`src/rtl/i2c_arb_if.sv`:
```
// -----------------------------------------------------------------------------
// i2c_arb_if
// Engine-side bus between the i2c_arb arbiter and the shared I2C master engine.
//   m_wr_req, m_rd_req : one-cycle request pulses, arbiter -> engine
//   m_addr, m_wdata    : register address / write data of the granted client
//   m_rd_data          : engine read data, meaningful while m_rd_done is high
//   m_wr_done          : engine write completion pulse
//   m_rd_done          : engine read completion pulse
// Modports: master = arbiter side, slave = engine side.
// -----------------------------------------------------------------------------
interface i2c_arb_if;
    logic       m_wr_req;
    logic       m_rd_req;
    logic [7:0] m_addr;
    logic [7:0] m_wdata;
    logic [7:0] m_rd_data;
    logic       m_wr_done;
    logic       m_rd_done;

    modport master (
        output m_wr_req, m_rd_req, m_addr, m_wdata,
        input  m_rd_data, m_wr_done, m_rd_done
    );

    modport slave (
        input  m_wr_req, m_rd_req, m_addr, m_wdata,
        output m_rd_data, m_wr_done, m_rd_done
    );
endinterface

```
`src/rtl/i2c_arb.sv`:
```
// -----------------------------------------------------------------------------
// i2c_arb
// Two-client round-robin arbiter in front of a single I2C master engine. Each
// client may have one single-byte read or write outstanding; the arbiter issues
// it to the engine, waits for the matching completion (or a watchdog timeout)
// and returns done/err/rdata to the owning client.
//   TIMEOUT              : WAIT cycles allowed before aborting with err (>= 1)
//   clk, rst             : clock, synchronous active-high reset
//   cK_wr_req, cK_rd_req : client request pulses (write wins if both)
//   cK_addr, cK_wdata    : client address / write data, held until cK_done
//   cK_rdata             : registered read data, updated on cK_done
//   cK_done, cK_err      : one-cycle completion pulse, err marks a timeout
//   cK_busy              : client has a request pending or in service
//   m                    : engine bus (i2c_arb_if.master)
// -----------------------------------------------------------------------------
module i2c_arb #(
    parameter int TIMEOUT = 65535
) (
    input  logic       clk,
    input  logic       rst,
    input  logic       c0_wr_req,
    input  logic       c0_rd_req,
    input  logic [7:0] c0_addr,
    input  logic [7:0] c0_wdata,
    output logic [7:0] c0_rdata,
    output logic       c0_done,
    output logic       c0_err,
    output logic       c0_busy,
    input  logic       c1_wr_req,
    input  logic       c1_rd_req,
    input  logic [7:0] c1_addr,
    input  logic [7:0] c1_wdata,
    output logic [7:0] c1_rdata,
    output logic       c1_done,
    output logic       c1_err,
    output logic       c1_busy,
    i2c_arb_if.master  m
);
    localparam int            CW       = $clog2(TIMEOUT + 1);
    localparam logic [CW-1:0] CNT_LAST = CW'(TIMEOUT - 1);
    localparam logic [CW-1:0] CNT_MAX  = {CW{1'b1}};

    localparam logic [1:0] S_IDLE  = 2'd0;
    localparam logic [1:0] S_ISSUE = 2'd1;
    localparam logic [1:0] S_WAIT  = 2'd2;
    localparam logic [1:0] S_DONE  = 2'd3;

    logic [1:0]    state;
    logic [1:0]    pend;        // per-client request accepted, not yet granted
    logic [1:0]    pend_wr;     // per-client opcode, 1 = write
    logic          owner;       // client currently in service
    logic          last_grant;
    logic          op_wr;       // opcode of the transaction in service
    logic          timed_out;
    logic [CW-1:0] cnt;

    logic [1:0] req_wr;
    logic [1:0] req_any;
    logic [1:0] busy;
    logic       active;
    logic       grant;
    logic       eng_done;

    assign req_wr   = {c1_wr_req, c0_wr_req};
    assign req_any  = req_wr | {c1_rd_req, c0_rd_req};
    assign active   = (state != S_IDLE);
    assign busy     = pend | {active & owner, active & ~owner};
    // Tie goes to the client that did not win last; otherwise the sole requester.
    assign grant    = (&pend) ? ~last_grant : pend[1];
    // Only the completion matching the latched opcode ends the transaction.
    assign eng_done = op_wr ? m.m_wr_done : m.m_rd_done;

    assign c0_busy    = busy[0];
    assign c1_busy    = busy[1];
    assign c0_done    = (state == S_DONE) & ~owner;
    assign c1_done    = (state == S_DONE) & owner;
    assign c0_err     = c0_done & timed_out;
    assign c1_err     = c1_done & timed_out;
    assign m.m_wr_req = (state == S_ISSUE) & op_wr;
    assign m.m_rd_req = (state == S_ISSUE) & ~op_wr;

    // NOTE: state is updated with non-blocking assignments only, so every read
    // inside this block sees the value from before the clock edge.
    always_ff @(posedge clk) begin
        if (rst) begin
            state      <= S_IDLE;
            pend       <= '0;
            pend_wr    <= '0;
            owner      <= 1'b0;
            last_grant <= 1'b1;
            op_wr      <= 1'b0;
            timed_out  <= 1'b0;
            cnt        <= '0;
            m.m_addr   <= '0;
            m.m_wdata  <= '0;
            c0_rdata   <= '0;
            c1_rdata   <= '0;
        end else begin
            for (int k = 0; k < 2; k++) begin
                if (req_any[k] && !busy[k]) begin
                    pend[k]    <= 1'b1;
                    pend_wr[k] <= req_wr[k];
                end
            end

            case (state)
                S_IDLE: begin
                    // A granted client is busy, so the accept loop above never
                    // sets the same pending bit this cycle.
                    if (|pend) begin
                        owner       <= grant;
                        last_grant  <= grant;
                        pend[grant] <= 1'b0;
                        op_wr       <= pend_wr[grant];
                        m.m_addr    <= grant ? c1_addr : c0_addr;
                        m.m_wdata   <= grant ? c1_wdata : c0_wdata;
                        timed_out   <= 1'b0;
                        state       <= S_ISSUE;
                    end
                end
                S_ISSUE: begin
                    cnt   <= '0;
                    state <= S_WAIT;
                end
                S_WAIT: begin
                    if (eng_done) begin
                        if (!op_wr) begin
                            if (owner) c1_rdata <= m.m_rd_data;
                            else       c0_rdata <= m.m_rd_data;
                        end
                        state <= S_DONE;
                    end else if (cnt == CNT_LAST) begin
                        // Cleared now so the zero is already visible with err.
                        if (!op_wr) begin
                            if (owner) c1_rdata <= '0;
                            else       c0_rdata <= '0;
                        end
                        timed_out <= 1'b1;
                        state     <= S_DONE;
                    end else if (cnt != CNT_MAX) begin
                        cnt <= cnt + 1'b1;
                    end
                end
                default: begin
                    state <= S_IDLE;
                end
            endcase
        end
    end
endmodule

```
`src/flat_wrapper.sv`:
```
// flat-port wrapper written by rule: the top's interface ports become plain ports
module i2c_arb_flat 
#(
    parameter int TIMEOUT = 65535
)
  (clk, rst, c0_wr_req, c0_rd_req, c0_addr, c0_wdata, c0_rdata, c0_done, c0_err, c0_busy, c1_wr_req, c1_rd_req, c1_addr, c1_wdata, c1_rdata, c1_done, c1_err, c1_busy, m_m_wr_req, m_m_rd_req, m_m_addr, m_m_wdata, m_m_rd_data, m_m_wr_done, m_m_rd_done);
  i2c_arb_if m_i ();
  input  logic clk;
  input  logic rst;
  input  logic c0_wr_req;
  input  logic c0_rd_req;
  input  logic [7:0] c0_addr;
  input  logic [7:0] c0_wdata;
  output logic [7:0] c0_rdata;
  output logic c0_done;
  output logic c0_err;
  output logic c0_busy;
  input  logic c1_wr_req;
  input  logic c1_rd_req;
  input  logic [7:0] c1_addr;
  input  logic [7:0] c1_wdata;
  output logic [7:0] c1_rdata;
  output logic c1_done;
  output logic c1_err;
  output logic c1_busy;
  output wire logic [$bits(m_i.m_wr_req)-1:0] m_m_wr_req;
  output wire logic [$bits(m_i.m_rd_req)-1:0] m_m_rd_req;
  output wire logic [$bits(m_i.m_addr)-1:0] m_m_addr;
  output wire logic [$bits(m_i.m_wdata)-1:0] m_m_wdata;
  input wire logic [$bits(m_i.m_rd_data)-1:0] m_m_rd_data;
  input wire logic [$bits(m_i.m_wr_done)-1:0] m_m_wr_done;
  input wire logic [$bits(m_i.m_rd_done)-1:0] m_m_rd_done;
  assign m_m_wr_req = m_i.m_wr_req;
  assign m_m_rd_req = m_i.m_rd_req;
  assign m_m_addr = m_i.m_addr;
  assign m_m_wdata = m_i.m_wdata;
  assign m_i.m_rd_data = m_m_rd_data;
  assign m_i.m_wr_done = m_m_wr_done;
  assign m_i.m_rd_done = m_m_rd_done;
  i2c_arb #(.TIMEOUT(TIMEOUT)) u_core (.clk(clk), .rst(rst), .c0_wr_req(c0_wr_req), .c0_rd_req(c0_rd_req), .c0_addr(c0_addr), .c0_wdata(c0_wdata), .c0_rdata(c0_rdata), .c0_done(c0_done), .c0_err(c0_err), .c0_busy(c0_busy), .c1_wr_req(c1_wr_req), .c1_rd_req(c1_rd_req), .c1_addr(c1_addr), .c1_wdata(c1_wdata), .c1_rdata(c1_rdata), .c1_done(c1_done), .c1_err(c1_err), .c1_busy(c1_busy), .m(m_i));
endmodule
```
`config.mk`:
```
export PLATFORM = ihp-sg13g2
export DESIGN_NAME = i2c_arb_flat
export DESIGN_NICKNAME = d
export VERILOG_FILES = /design/src/rtl/i2c_arb_if.sv /design/src/rtl/i2c_arb.sv /design/src/flat_wrapper.sv
export SDC_FILE = /design/constraint.sdc
export NUM_CORES = 1
export LEC_CHECK = 0
export BUFFER_PORTS_ARGS = -buffer_cell sg13g2_buf_2
export CORE_MARGIN = 17
export CORE_UTILIZATION = 40
export DETAILED_ROUTE_END_ITERATION = 12
export PLACE_DENSITY = 0.7
export SLEW_MARGIN = 40
export SYNTH_ARGS = -nofsm -noshare
export SYNTH_HDL_FRONTEND = slang
export SYNTH_SLANG_ARGS = --single-unit
export TNS_END_PERCENT = 50
```
`constraint.sdc`:
```
create_clock -name clk -period 1.65 [get_ports clk]
set_input_delay 0.4125 -clock clk [delete_from_list [all_inputs] [get_ports clk]]
set_output_delay 0.4125 -clock clk [all_outputs]
set_load 0.01 [all_outputs]
```
==> results.md, run 1 <==
- Status: complete, but fails checks
- Failing checks: max-fanout violations
- Worst clock skew: 3.65 ps
- Final Setup Violations: 0
- Core area: 12500 um2
- RSZ-0062 raised after global routing: no
- Flops & latches, synth: 58
- Htree depth: 4
- WP data arrival: 1090 ps
- Transition time of the tightest slew-check pin: 343 ps
- PortBufs: 87
- Slowest CP cell: dfrbpq_1
- I/O pin count: 88
- Grt total ovfl: 0
- Row count: 29
- Syn. warnings: 1
- Metal2 WL: 5.54 mm
- Synth top area share: 0.541
- Final hold violation count: 0
- CP Max Fanout: 5
- Die width: 149 um
- Vias in the first global route: 2841
- Startpoint Class: flip-flop
- Maxcap violations: 0
- Antenna Nets Post-Route: 0
- TritonCTS clock tree: done
- Class of the worst hold path: in -> reg
- N_diodes: 0
- Lkg Pwr: 377 nW
- Die height: 149 um
- GRT Total Usage: 0.0701
- Vias per cell: 5.34
- Final worst slack: 146 ps
- Initial antenna violation count: 0
- Sequential share of the synthesized area: 0.541
- First-pass GRT wire length: 17.2 mm
- DRT Wirelength: 10.8 mm
- Nets: 536
- Slew margin rel.: 0.863
- Worst hold slack: 258 ps
- DRC violations left: 0
- Clock transition at the registers of the reported paths: 30 ps
- Post-Layout Cell Count: 492
- Pwr Total: 4.26 mW
- Dpl ws: 196 ps
- Yosys cell types: 30
- Final Critical Period: 1500 ps
- Final RePlAce weighted congestion: 0.564
- DR WL/cell: 22.0 um
- Placed insts: 469
- Setup TNS: 0 ps
- Post-synthesis cell count: 320
- CTS buffer count: 17
- Post-cts repair resize count: 0
- Main area contributors after synthesis: dfrbpq_1 (54%), nand2_1 (6.1%), a21oi_1 (5.4%)
- Share of cells above drive strength 1: 0.232
- CTS Hold Bufs: 0
- Worst path cell trace: buf_1 -> or2_1 -> nand2_1 -> nand2_1 -> buf_2
- Critical Path Max Stage Delay: 210 ps
- Total number of vias: 2626
- Tapcells: 0
- Layout area overhead: 31.5%
- Post-CTS Setup Bufs: 0
- Slew Viols, Final: 0
- Power density over the cells: 617 nW/um2
- WL Metal4: 264 um
- Metal3 WL post-DR: 5.02 mm
- Worst-case vdd ir drop: 12.2 mV
- Pins over their fanout limit: 1
- Fillers: 742
- Post-DP HPWL: 8.79 mm
- Final period utilization: 0.911
- Iteration-0 DRC Markers: 131
- Pre-antenna DRT Iters: 4
- Die area: 22100 um2
- Clock latency at the later pin of the worst-skew pair: 330 ps
- CP required: 1240 ps
- Most common cell on crit path: nand2_1
- Pin count of the biggest net entering global routing: 17
- Leading area contributor after synthesis: dfrbpq_1
- Fmax: 0.665 GHz
- Clock sinks: 58
- Initial Utilization: 0.420
- Worst setup EP type: output port
- Root buffer cell: buf_4
- Worst Path Class, Setup: reg -> out
- Synthesized area: 5260 um2
- Synthesized area per cell: 16.4 um2
- Clock Tree Buf Depth: 2
==> report_power, final <==
part / total, mW / switching, mW / internal (mW)
clock: 1.15 / 0.409 / 0.739
combinational: 0.823 / 0.479 / 0.344
sequential: 2.29 / 0.0929 / 2.20
total: 4.26 / 0.981 / 3.28
==> cell families (layout without fill, tap and decap cells) <==
kind of cell              count (synthesis)  count (layout)  synth area share
and+or+nand+nor                         152             152             0.256
AOI/OAI and AO/OA                        68              68             0.126
DFF                                      58              58             0.541
buffers and inverters                    29             144            0.0400
xor gates and xnor gates                  9               9            0.0249
muxes                                     3               3            0.0107
other                                     1              58           0.00138
==> worst paths after layout <==
kind / startpoint / endpoint / slack [ps] / cells after the start
setup / recovery: u_core.state[0]$_SDFFE_PP0P_ / c0_busy / 150 / 5
setup reg to reg: u_core.cnt[6]$_SDFFE_PP0P_ / u_core.cnt[12]$_SDFFE_PP0P_ / 240 / 5
hold reg to reg: u_core.m.m_addr[0]$_SDFFE_PP0P_ / u_core.m.m_addr[0]$_SDFFE_PP0P_ / 280 / 2
hold / removal: c0_wdata[1] / u_core.m.m_wdata[1]$_SDFFE_PP0P_ / 260 / 3
==> Yosys cell counts <==
cell,instances
dfrbpq_1,58
nand2_1,44
a21oi_1,31
nand3_1,28
nor2_1,25
a22oi_1,18
buf_1,15
o21ai_1,15
inv_1,10
nand4_1,10
nor2b_1,9
xor2_1,9
nor3_1,8
and2_1,6
or2_1,6
a21o_1,4
and3_1,4
nor4_1,3
buf_2,2
buf_4,2
mux2_1,2
nor3_2,2
or3_1,2
mux2_2,1
nand2b_2,1
nor2_2,1
nor4_2,1
or4_1,1
or4_2,1
tiehi,1
==> sequential cells by signal, indices dropped and copies added (netlist names) <==
signal	cells
u_core.pend_wr	2
u_core.m.m_addr	8
u_core.timed_out	1
u_core.cnt	16
u_core.owner	1
u_core.m.m_wdata	8
u_core.last_grant	1
u_core.op_wr	1
u_core.state	2
u_core.c1_rdata	8
u_core.pend	2
u_core.c0_rdata	8
==> cells in the final DEF (no fill, tap or decap), types with 10 or more instances in the layout <==
cell type	n
nor2_1	25
nand3_1	28
buf_8	16
buf_2	89
dfrbpq_1	58
tiehi	58
nand4_1	10
buf_1	22
nand2_1	44
inv_1	16
a22oi_1	18
o21ai_1	15
a21oi_1	30
==> metal layers <==
metal,vias up,track usage,share of wire
Metal1,1445,-,-
Metal2,1130,0.168,0.51
Metal3,51,0.117,0.46
Metal4,0,0.000416,0.024
Metal5,-,0,0
==> layout make-up <==
class                   count  area [um2]  area share
flip-flops and latches     58        2840       0.411
clock buffers              17         392      0.0567
multi-input cells         232        2200       0.319
repair buffers            111         967       0.140
tie cells                  58         421      0.0609
inverters                  10        54.4     0.00788
clock inverters             6        32.7     0.00473
==> through the flow <==
| step | utilization | instance area (um2) |
|---|---|---|
| after floorplan | - | 5670 |
| after global placement | 0.517 | 6480 |
| after detailed placement | 0.517 | 6480 |
| after CTS | 0.551 | 6900 |
| after global routing | 0.552 | 6910 |
| final | 0.552 | 6910 |
==> worst max-delay path, delay by kind of cell (launching register included) <==
kind,cells,cell delay [ps]
buffers and inverters,2,230
DFF,1,210
and+or+nand+nor,3,330
Power figures use the tool's default switching activity.
==> inputs of run 2 (changes only) <==
Settings changed: GPL_TIMING_DRIVEN from default to 1.
Clock period 1.65 ns to 1.5 ns, I/O delays scaled along.
==> results.md, run 2 (synthesis gave the netlist of run 1 again) <==
- Family with the most delay on the worst path: flip-flops (was simple AND/OR/NAND/NOR gates)
- Final period utilization: 0.955
- Post-DP HPWL: 9.10 mm (was 8.79 mm)
- GRT Total Usage: 0.0731 (was 0.0701)
- Pins over their fanout limit: 1 (unchanged)
- PortBufs: 87 (unchanged)
- WL Metal4: 172 um (was 264 um)
- Root buffer cell: buf_4 (unchanged)
- Die width: 149 um (unchanged)
- Htree depth: 4 (unchanged)
- CTS buffer count: 17 (unchanged)
- Fmax: 0.698 GHz
- Power density over the cells: 681 nW/um2 (was 617 nW/um2)
- Class of the worst hold path: in -> reg (unchanged)
- Clock latency at the later pin of the worst-skew pair: 330 ps (about the same)
- Total number of vias: 2645 (was 2626)
- Post-CTS Setup Bufs: 0 (unchanged)
- Metal3 WL post-DR: 5.13 mm (was 5.02 mm)
- Slew margin rel.: 0.868 (was 0.863)
- Hold Path Depth: 3 (unchanged)
- Clock Tree Buf Depth: 2 (unchanged)
- Grt total ovfl: 0 (unchanged)
- Worst Path Class, Setup: reg -> out (unchanged)
- Iteration-0 DRC Markers: 128 (was 131)
- RSZ-0062 raised after global routing: yes (was no)
- Metal2 WL: 5.94 mm (was 5.54 mm)
- Die height: 149 um (unchanged)
- Final Setup Violations: 0 (unchanged)
- Slowest CP cell: dfrbpq_1 (unchanged)
- Vias per cell: 5.35 (was 5.34)
- WP data arrival: 1060 ps (was 1090 ps)
- Final RePlAce weighted congestion: 0.583 (was 0.564)
- TritonCTS clock tree: done (unchanged)
- Total stage count of the critical path: 4 (was 5)
- Pre-antenna DRT Iters: 4 (unchanged)
- Buf/Inv on CP: 2 (unchanged)
- Initial Utilization: 0.420 (unchanged)
- Core area: 12500 um2 (unchanged)
- CP Max Fanout: 5 (unchanged)
- CP required: 1120 ps (was 1240 ps)
- Most frequent cells in the layout: buf_2 (88), dfrbpq_1 (58), tiehi (58) (was buf_2 (89), dfrbpq_1 (58), tiehi (58))
- DRT Wirelength: 11.2 mm (was 10.8 mm)
- Clock sinks: 58 (unchanged)
- Worst path cell trace: or2_1 -> a21oi_1 -> inv_1 -> buf_2 (was buf_1 -> or2_1 -> nand2_1 -> nand2_1 -> buf_2)
- FF-to-FF path depth: 6 (was 5)
- First-pass GRT wire length: 18.0 mm (was 17.2 mm)
- Startpoint Class: flip-flop (unchanged)
- Status: complete, but fails checks (unchanged)
- DR WL/cell: 22.8 um (was 22.0 um)
- Final hold violation count: 0 (unchanged)
- Post-Layout Cell Count: 494 (was 492)
- Failing checks: max-fanout violations (unchanged)
- Worst setup EP type: output port (unchanged)
- Pin count of the biggest net entering global routing: 17 (unchanged)
- Setup TNS: 0 ps (unchanged)
- Die area: 22100 um2 (unchanged)
- Nets: 538 (was 536)
- Layout area overhead: 32.0% (was 31.5%)
- Most common cell after layout, fill and taps aside: buf_2 (unchanged)
- Final Critical Period: 1430 ps
- Initial antenna violation count: 0 (unchanged)
- Maxcap violations: 0 (unchanged)
- Placed insts: 471 (was 469)
- Critical Path Max Stage Delay: 220 ps (was 210 ps)
- Share of cells above drive strength 1: 0.231 (was 0.232)
- Post-cts repair resize count: 0 (unchanged)
- Post-layout util: 0.554 (was 0.552)
- Clock transition at the registers of the reported paths: 30 ps (about the same)
- Tapcells: 0 (unchanged)
- Row count: 29 (unchanged)
- Lkg Pwr: 378 nW (was 377 nW)
- DRC violations left: 0 (unchanged)
- Transition time of the tightest slew-check pin: 331 ps (was 343 ps)
- Most flops, register: u_core.cnt (unchanged)
- Worst-case vdd ir drop: 5.65 mV (was 12.2 mV)
- CTS Hold Bufs: 0 (unchanged)
- Worst clock skew: 3.50 ps (was 3.65 ps)
- N_diodes: 0 (unchanged)
- Number of flip-flops in the largest register: 16 (unchanged)
- I/O pin count: 88 (unchanged)
- Worst hold slack: 219 ps (was 258 ps)
- Vias in the first global route: 2906 (was 2841)
- Antenna Nets Post-Route: 0 (unchanged)
- Slew Viols, Final: 0 (unchanged)
==> run 2: changes by cell type in the layout (fill, tap and decap cells not counted), sizes merged <==
cell	previous run	this run
buf	128	130
==> run 2: metal layers <==
layer	part of all wire	GRT usage
Metal5	0	0
Metal4	0.015	0
Metal3	0.46	0.118
Metal2	0.53	0.181
==> run 2: worst paths after layout <==
check,startpoint,to,slack (ps)
worst max register to register,u_core.cnt[5]$_SDFFE_PP0P_,u_core.cnt[12]$_SDFFE_PP0P_,110
worst min-delay path,c0_addr[2],u_core.m.m_addr[2]$_SDFFE_PP0P_,220
worst max-delay path,u_core.state[1]$_SDFFE_PP0P_,c1_busy,70
worst min register to register,u_core.m.m_addr[1]$_SDFFE_PP0P_,u_core.m.m_addr[1]$_SDFFE_PP0P_,280
==> run 2: worst register-to-register path, stage by stage, from the launching register on <==
cell and delay, ps:
dfrbpq_1 210, nand4_1 260, buf_1 140, nor4_2 160, nand4_1 230, or3_1 180
a21oi_1 90
==> run 2: cell type report <==
| cell class | count | area [um2] |
|---|---|---|
| Clock buffer | 17 | 392 |
| Clock inverter | 6 | 32.7 |
| Fill cell | 729 | 5590 |
| Inverter | 10 | 56.2 |
| Multi-Input combinational cell | 232 | 2200 |
| Sequential cell | 58 | 2840 |
| Tie cell | 58 | 421 |
| Timing Repair Buffer | 113 | 996 |
==> run 2: power breakdown <==
| group | total [mW] | internal [mW] | switching, mW |
|---|---|---|---|
| combinational | 0.916 | 0.395 | 0.521 |
| clock | 1.27 | 0.814 | 0.458 |
| sequential | 2.54 | 2.42 | 0.118 |
==> run 2: through the flow <==
stage | setup slack, ps | area, um2 | power [mW]
after floorplan | 248 | 5670 | 3.07
after global placement | 190 | 6510 | 3.45
after detailed placement | 118 | 6510 | 3.48
after CTS | 32.6 | 6930 | 4.75
after global routing | -41.8 | 6940 | 4.95
final | 66.8 | 6940 | 4.73
==> inputs of run 3 (changes only) <==
Settings changed: GPL_TIMING_DRIVEN 1 to 0.
==> results.md, run 3 (synthesis gave the netlist of run 1 again) <==
- Slew Viols, Final: 0 (unchanged)
- FF-to-FF path depth: 6 (unchanged)
- Setup TNS: 0 ps (unchanged)
- Clock Tree Buf Depth: 2 (unchanged)
- I/O pin count: 88 (unchanged)
- Metal3 WL post-DR: 5.27 mm (was 5.13 mm)
- Most common cell after layout, fill and taps aside: buf_2 (unchanged)
- Pin count of the biggest net entering global routing: 17 (unchanged)
- CP Max Fanout: 8 (was 5)
- Startpoint Class: flip-flop (unchanged)
- Vias per cell: 5.37 (was 5.35)
- Die width: 149 um (unchanged)
- Clock transition at the registers of the reported paths: 30 ps (about the same)
- Worst Path Class, Setup: reg -> out (unchanged)
- Slew margin rel.: 0.875 (was 0.868)
- Reg2reg end: u_core.cnt[12]$_SDFFE_PP0P_ (unchanged)
- PortBufs: 86 (was 87)
- Placed Area: 6550 um2 (was 6510 um2)
- Clock sinks: 58 (unchanged)
- N_diodes: 0 (unchanged)
- Worst-case vdd ir drop: 10.1 mV (was 5.65 mV)
- DR WL/cell: 22.8 um (about the same)
- Worst setup EP type: output port (unchanged)
- Core area: 12500 um2 (unchanged)
- Final RePlAce weighted congestion: 0.580 (was 0.583)
- Clock latency at the later pin of the worst-skew pair: 330 ps (about the same)
- Final Setup Violations: 0 (unchanged)
- Vias in the first global route: 2858 (was 2906)
- Most frequent cells in the layout: buf_2 (93), dfrbpq_1 (58), tiehi (58) (was buf_2 (88), dfrbpq_1 (58), tiehi (58))
- Final worst slack: 103 ps (was 66.8 ps)
- Final period utilization: 0.931 (was 0.955)
- Row count: 29 (unchanged)
- TritonCTS clock tree: done (unchanged)
- Most flops, register: u_core.cnt (unchanged)
- Iteration-0 DRC Markers: 153 (was 128)
- Worst clock skew: 5.52 ps (was 3.50 ps)
- Final Critical Period: 1400 ps (was 1430 ps)
- Lkg Pwr: 367 nW (was 378 nW)
- Class of the worst hold path: in -> reg (unchanged)
- WP data arrival: 1020 ps (was 1060 ps)
- Hold_sp: c0_wdata[0] (was c0_addr[2])
- Pins over their fanout limit: 1 (unchanged)
- Flop2flop setup slack: 110 ps (about the same)
- Fmax: 0.716 GHz (was 0.698 GHz)
- Nets: 556 (was 538)
- Tapcells: 0 (unchanged)
- Pre-antenna DRT Iters: 5 (was 4)
- WL Metal4: 248 um (was 172 um)
- Failing checks: max-fanout violations (unchanged)
- Number of flip-flops in the largest register: 16 (unchanged)
- Power density over the cells: 675 nW/um2 (was 681 nW/um2)
- Maxcap violations: 0 (unchanged)
- Share of cells above drive strength 1: 0.242 (was 0.231)
- GRT Total Usage: 0.0746 (was 0.0731)
- Layout area overhead: 35.1% (was 32.0%)
- Die height: 149 um (unchanged)
- Htree depth: 4 (unchanged)
- Initial antenna violation count: 0 (unchanged)
- R2R Path Start: u_core.cnt[4]$_SDFFE_PP0P_ (was u_core.cnt[5]$_SDFFE_PP0P_)
- Hold Path Depth: 3 (unchanged)
- CTS buffer count: 17 (unchanged)
- Metal2 WL: 6.14 mm (was 5.94 mm)
- Root buffer cell: buf_4 (unchanged)
- RSZ-0062 raised after global routing: no (was yes)
- Transition time of the tightest slew-check pin: 314 ps (was 331 ps)
- Final instance area: 7100 um2 (was 6940 um2)
- Dpl ws: -176 ps (was 118 ps)
- Placed insts: 477 (was 471)
- Status: complete, but fails checks (unchanged)
- First-pass GRT wire length: 18.1 mm (was 18.0 mm)
- Die area: 22100 um2 (unchanged)
- Final hold violation count: 0 (unchanged)
- Fillers: 737 (was 729)
- Grt total ovfl: 0 (unchanged)
- Post-Layout Cell Count: 512 (was 494)
- CP required: 1120 ps (about the same)
- DRC violations left: 0 (unchanged)
- CTS Hold Bufs: 0 (unchanged)
- Antenna Nets Post-Route: 0 (unchanged)
- Post-DP HPWL: 9.36 mm (was 9.10 mm)
- Initial Utilization: 0.420 (unchanged)
- Total number of vias: 2749 (was 2645)
- Worst hold slack: 218 ps (was 219 ps)
- Hold endpoint: u_core.m.m_wdata[0]$_SDFFE_PP0P_ (was u_core.m.m_addr[2]$_SDFFE_PP0P_)
- DRT Wirelength: 11.7 mm (was 11.2 mm)
run 3: final cells by class:
class	instances	area, um2	area share
Inverter	10	56.2	0.00792
Timing Repair Buffer	113	1000	0.141
Sequential cell	58	2840	0.400
Buffer	18	142	0.0199
Clock buffer	17	392	0.0552
Multi-Input combinational cell	232	2210	0.312
Clock inverter	6	32.7	0.00460
Tie cell	58	421	0.0593
run 3: what timing repair did:
action	in CTS	in global routing
endpoints found under the hold margin	0	0
gates cloned	0	0
setup buffers	0	13
pin swaps	1	7
resized for setup	6	6
endpoints found under the setup margin	11	45
run 3: worst max path at each step:
stage | from | to | cells past startpoint | slack [ps]
2_1_floorplan | m_m_rd_done | u_core.cnt[8]$_SDFFE_PP0P_ | 6 | 250
3_3_place_gp | m_m_rd_done | u_core.cnt[13]$_SDFFE_PP0P_ | 7 | 70
3_5_place_dp | u_core.state[1]$_SDFFE_PP0P_ | u_core.owner$_SDFFE_PP0P_ | 10 | -180
4_1_cts | u_core.state[1]$_SDFFE_PP0P_ | c1_busy | 6 | 7
5_1_grt | u_core.state[0]$_SDFFE_PP0P_ | c1_busy | 5 | 5
6_report | u_core.state[0]$_SDFFE_PP0P_ | c1_busy | 5 | 100
run 3: stage by stage:
stage	util	power (mW)
floorplan	-	3.07
global placement	0.515	3.42
detailed placement	0.523	3.49
CTS	0.559	4.80
global route	0.567	5.04
finish	0.567	4.79
run 3: power breakdown:
group          total [mW]  internal (mW)  switching [mW]
registers            2.53           2.42           0.109
clock network        1.27          0.813           0.459
logic               0.990          0.435           0.555
run 3: worst max-delay path, stage by stage (launching register included):
cell,delay (ps)
dfrbpq_1,180
buf_2,110
or2_1,160
a21oi_2,120
inv_1,50
buf_2,90
run 3: layer usage:
metal | global-route usage | share of wire
Metal5 | 0 | 0.0020
Metal4 | 0 | 0.021
Metal2 | 0.184 | 0.53
Metal3 | 0.121 | 0.45
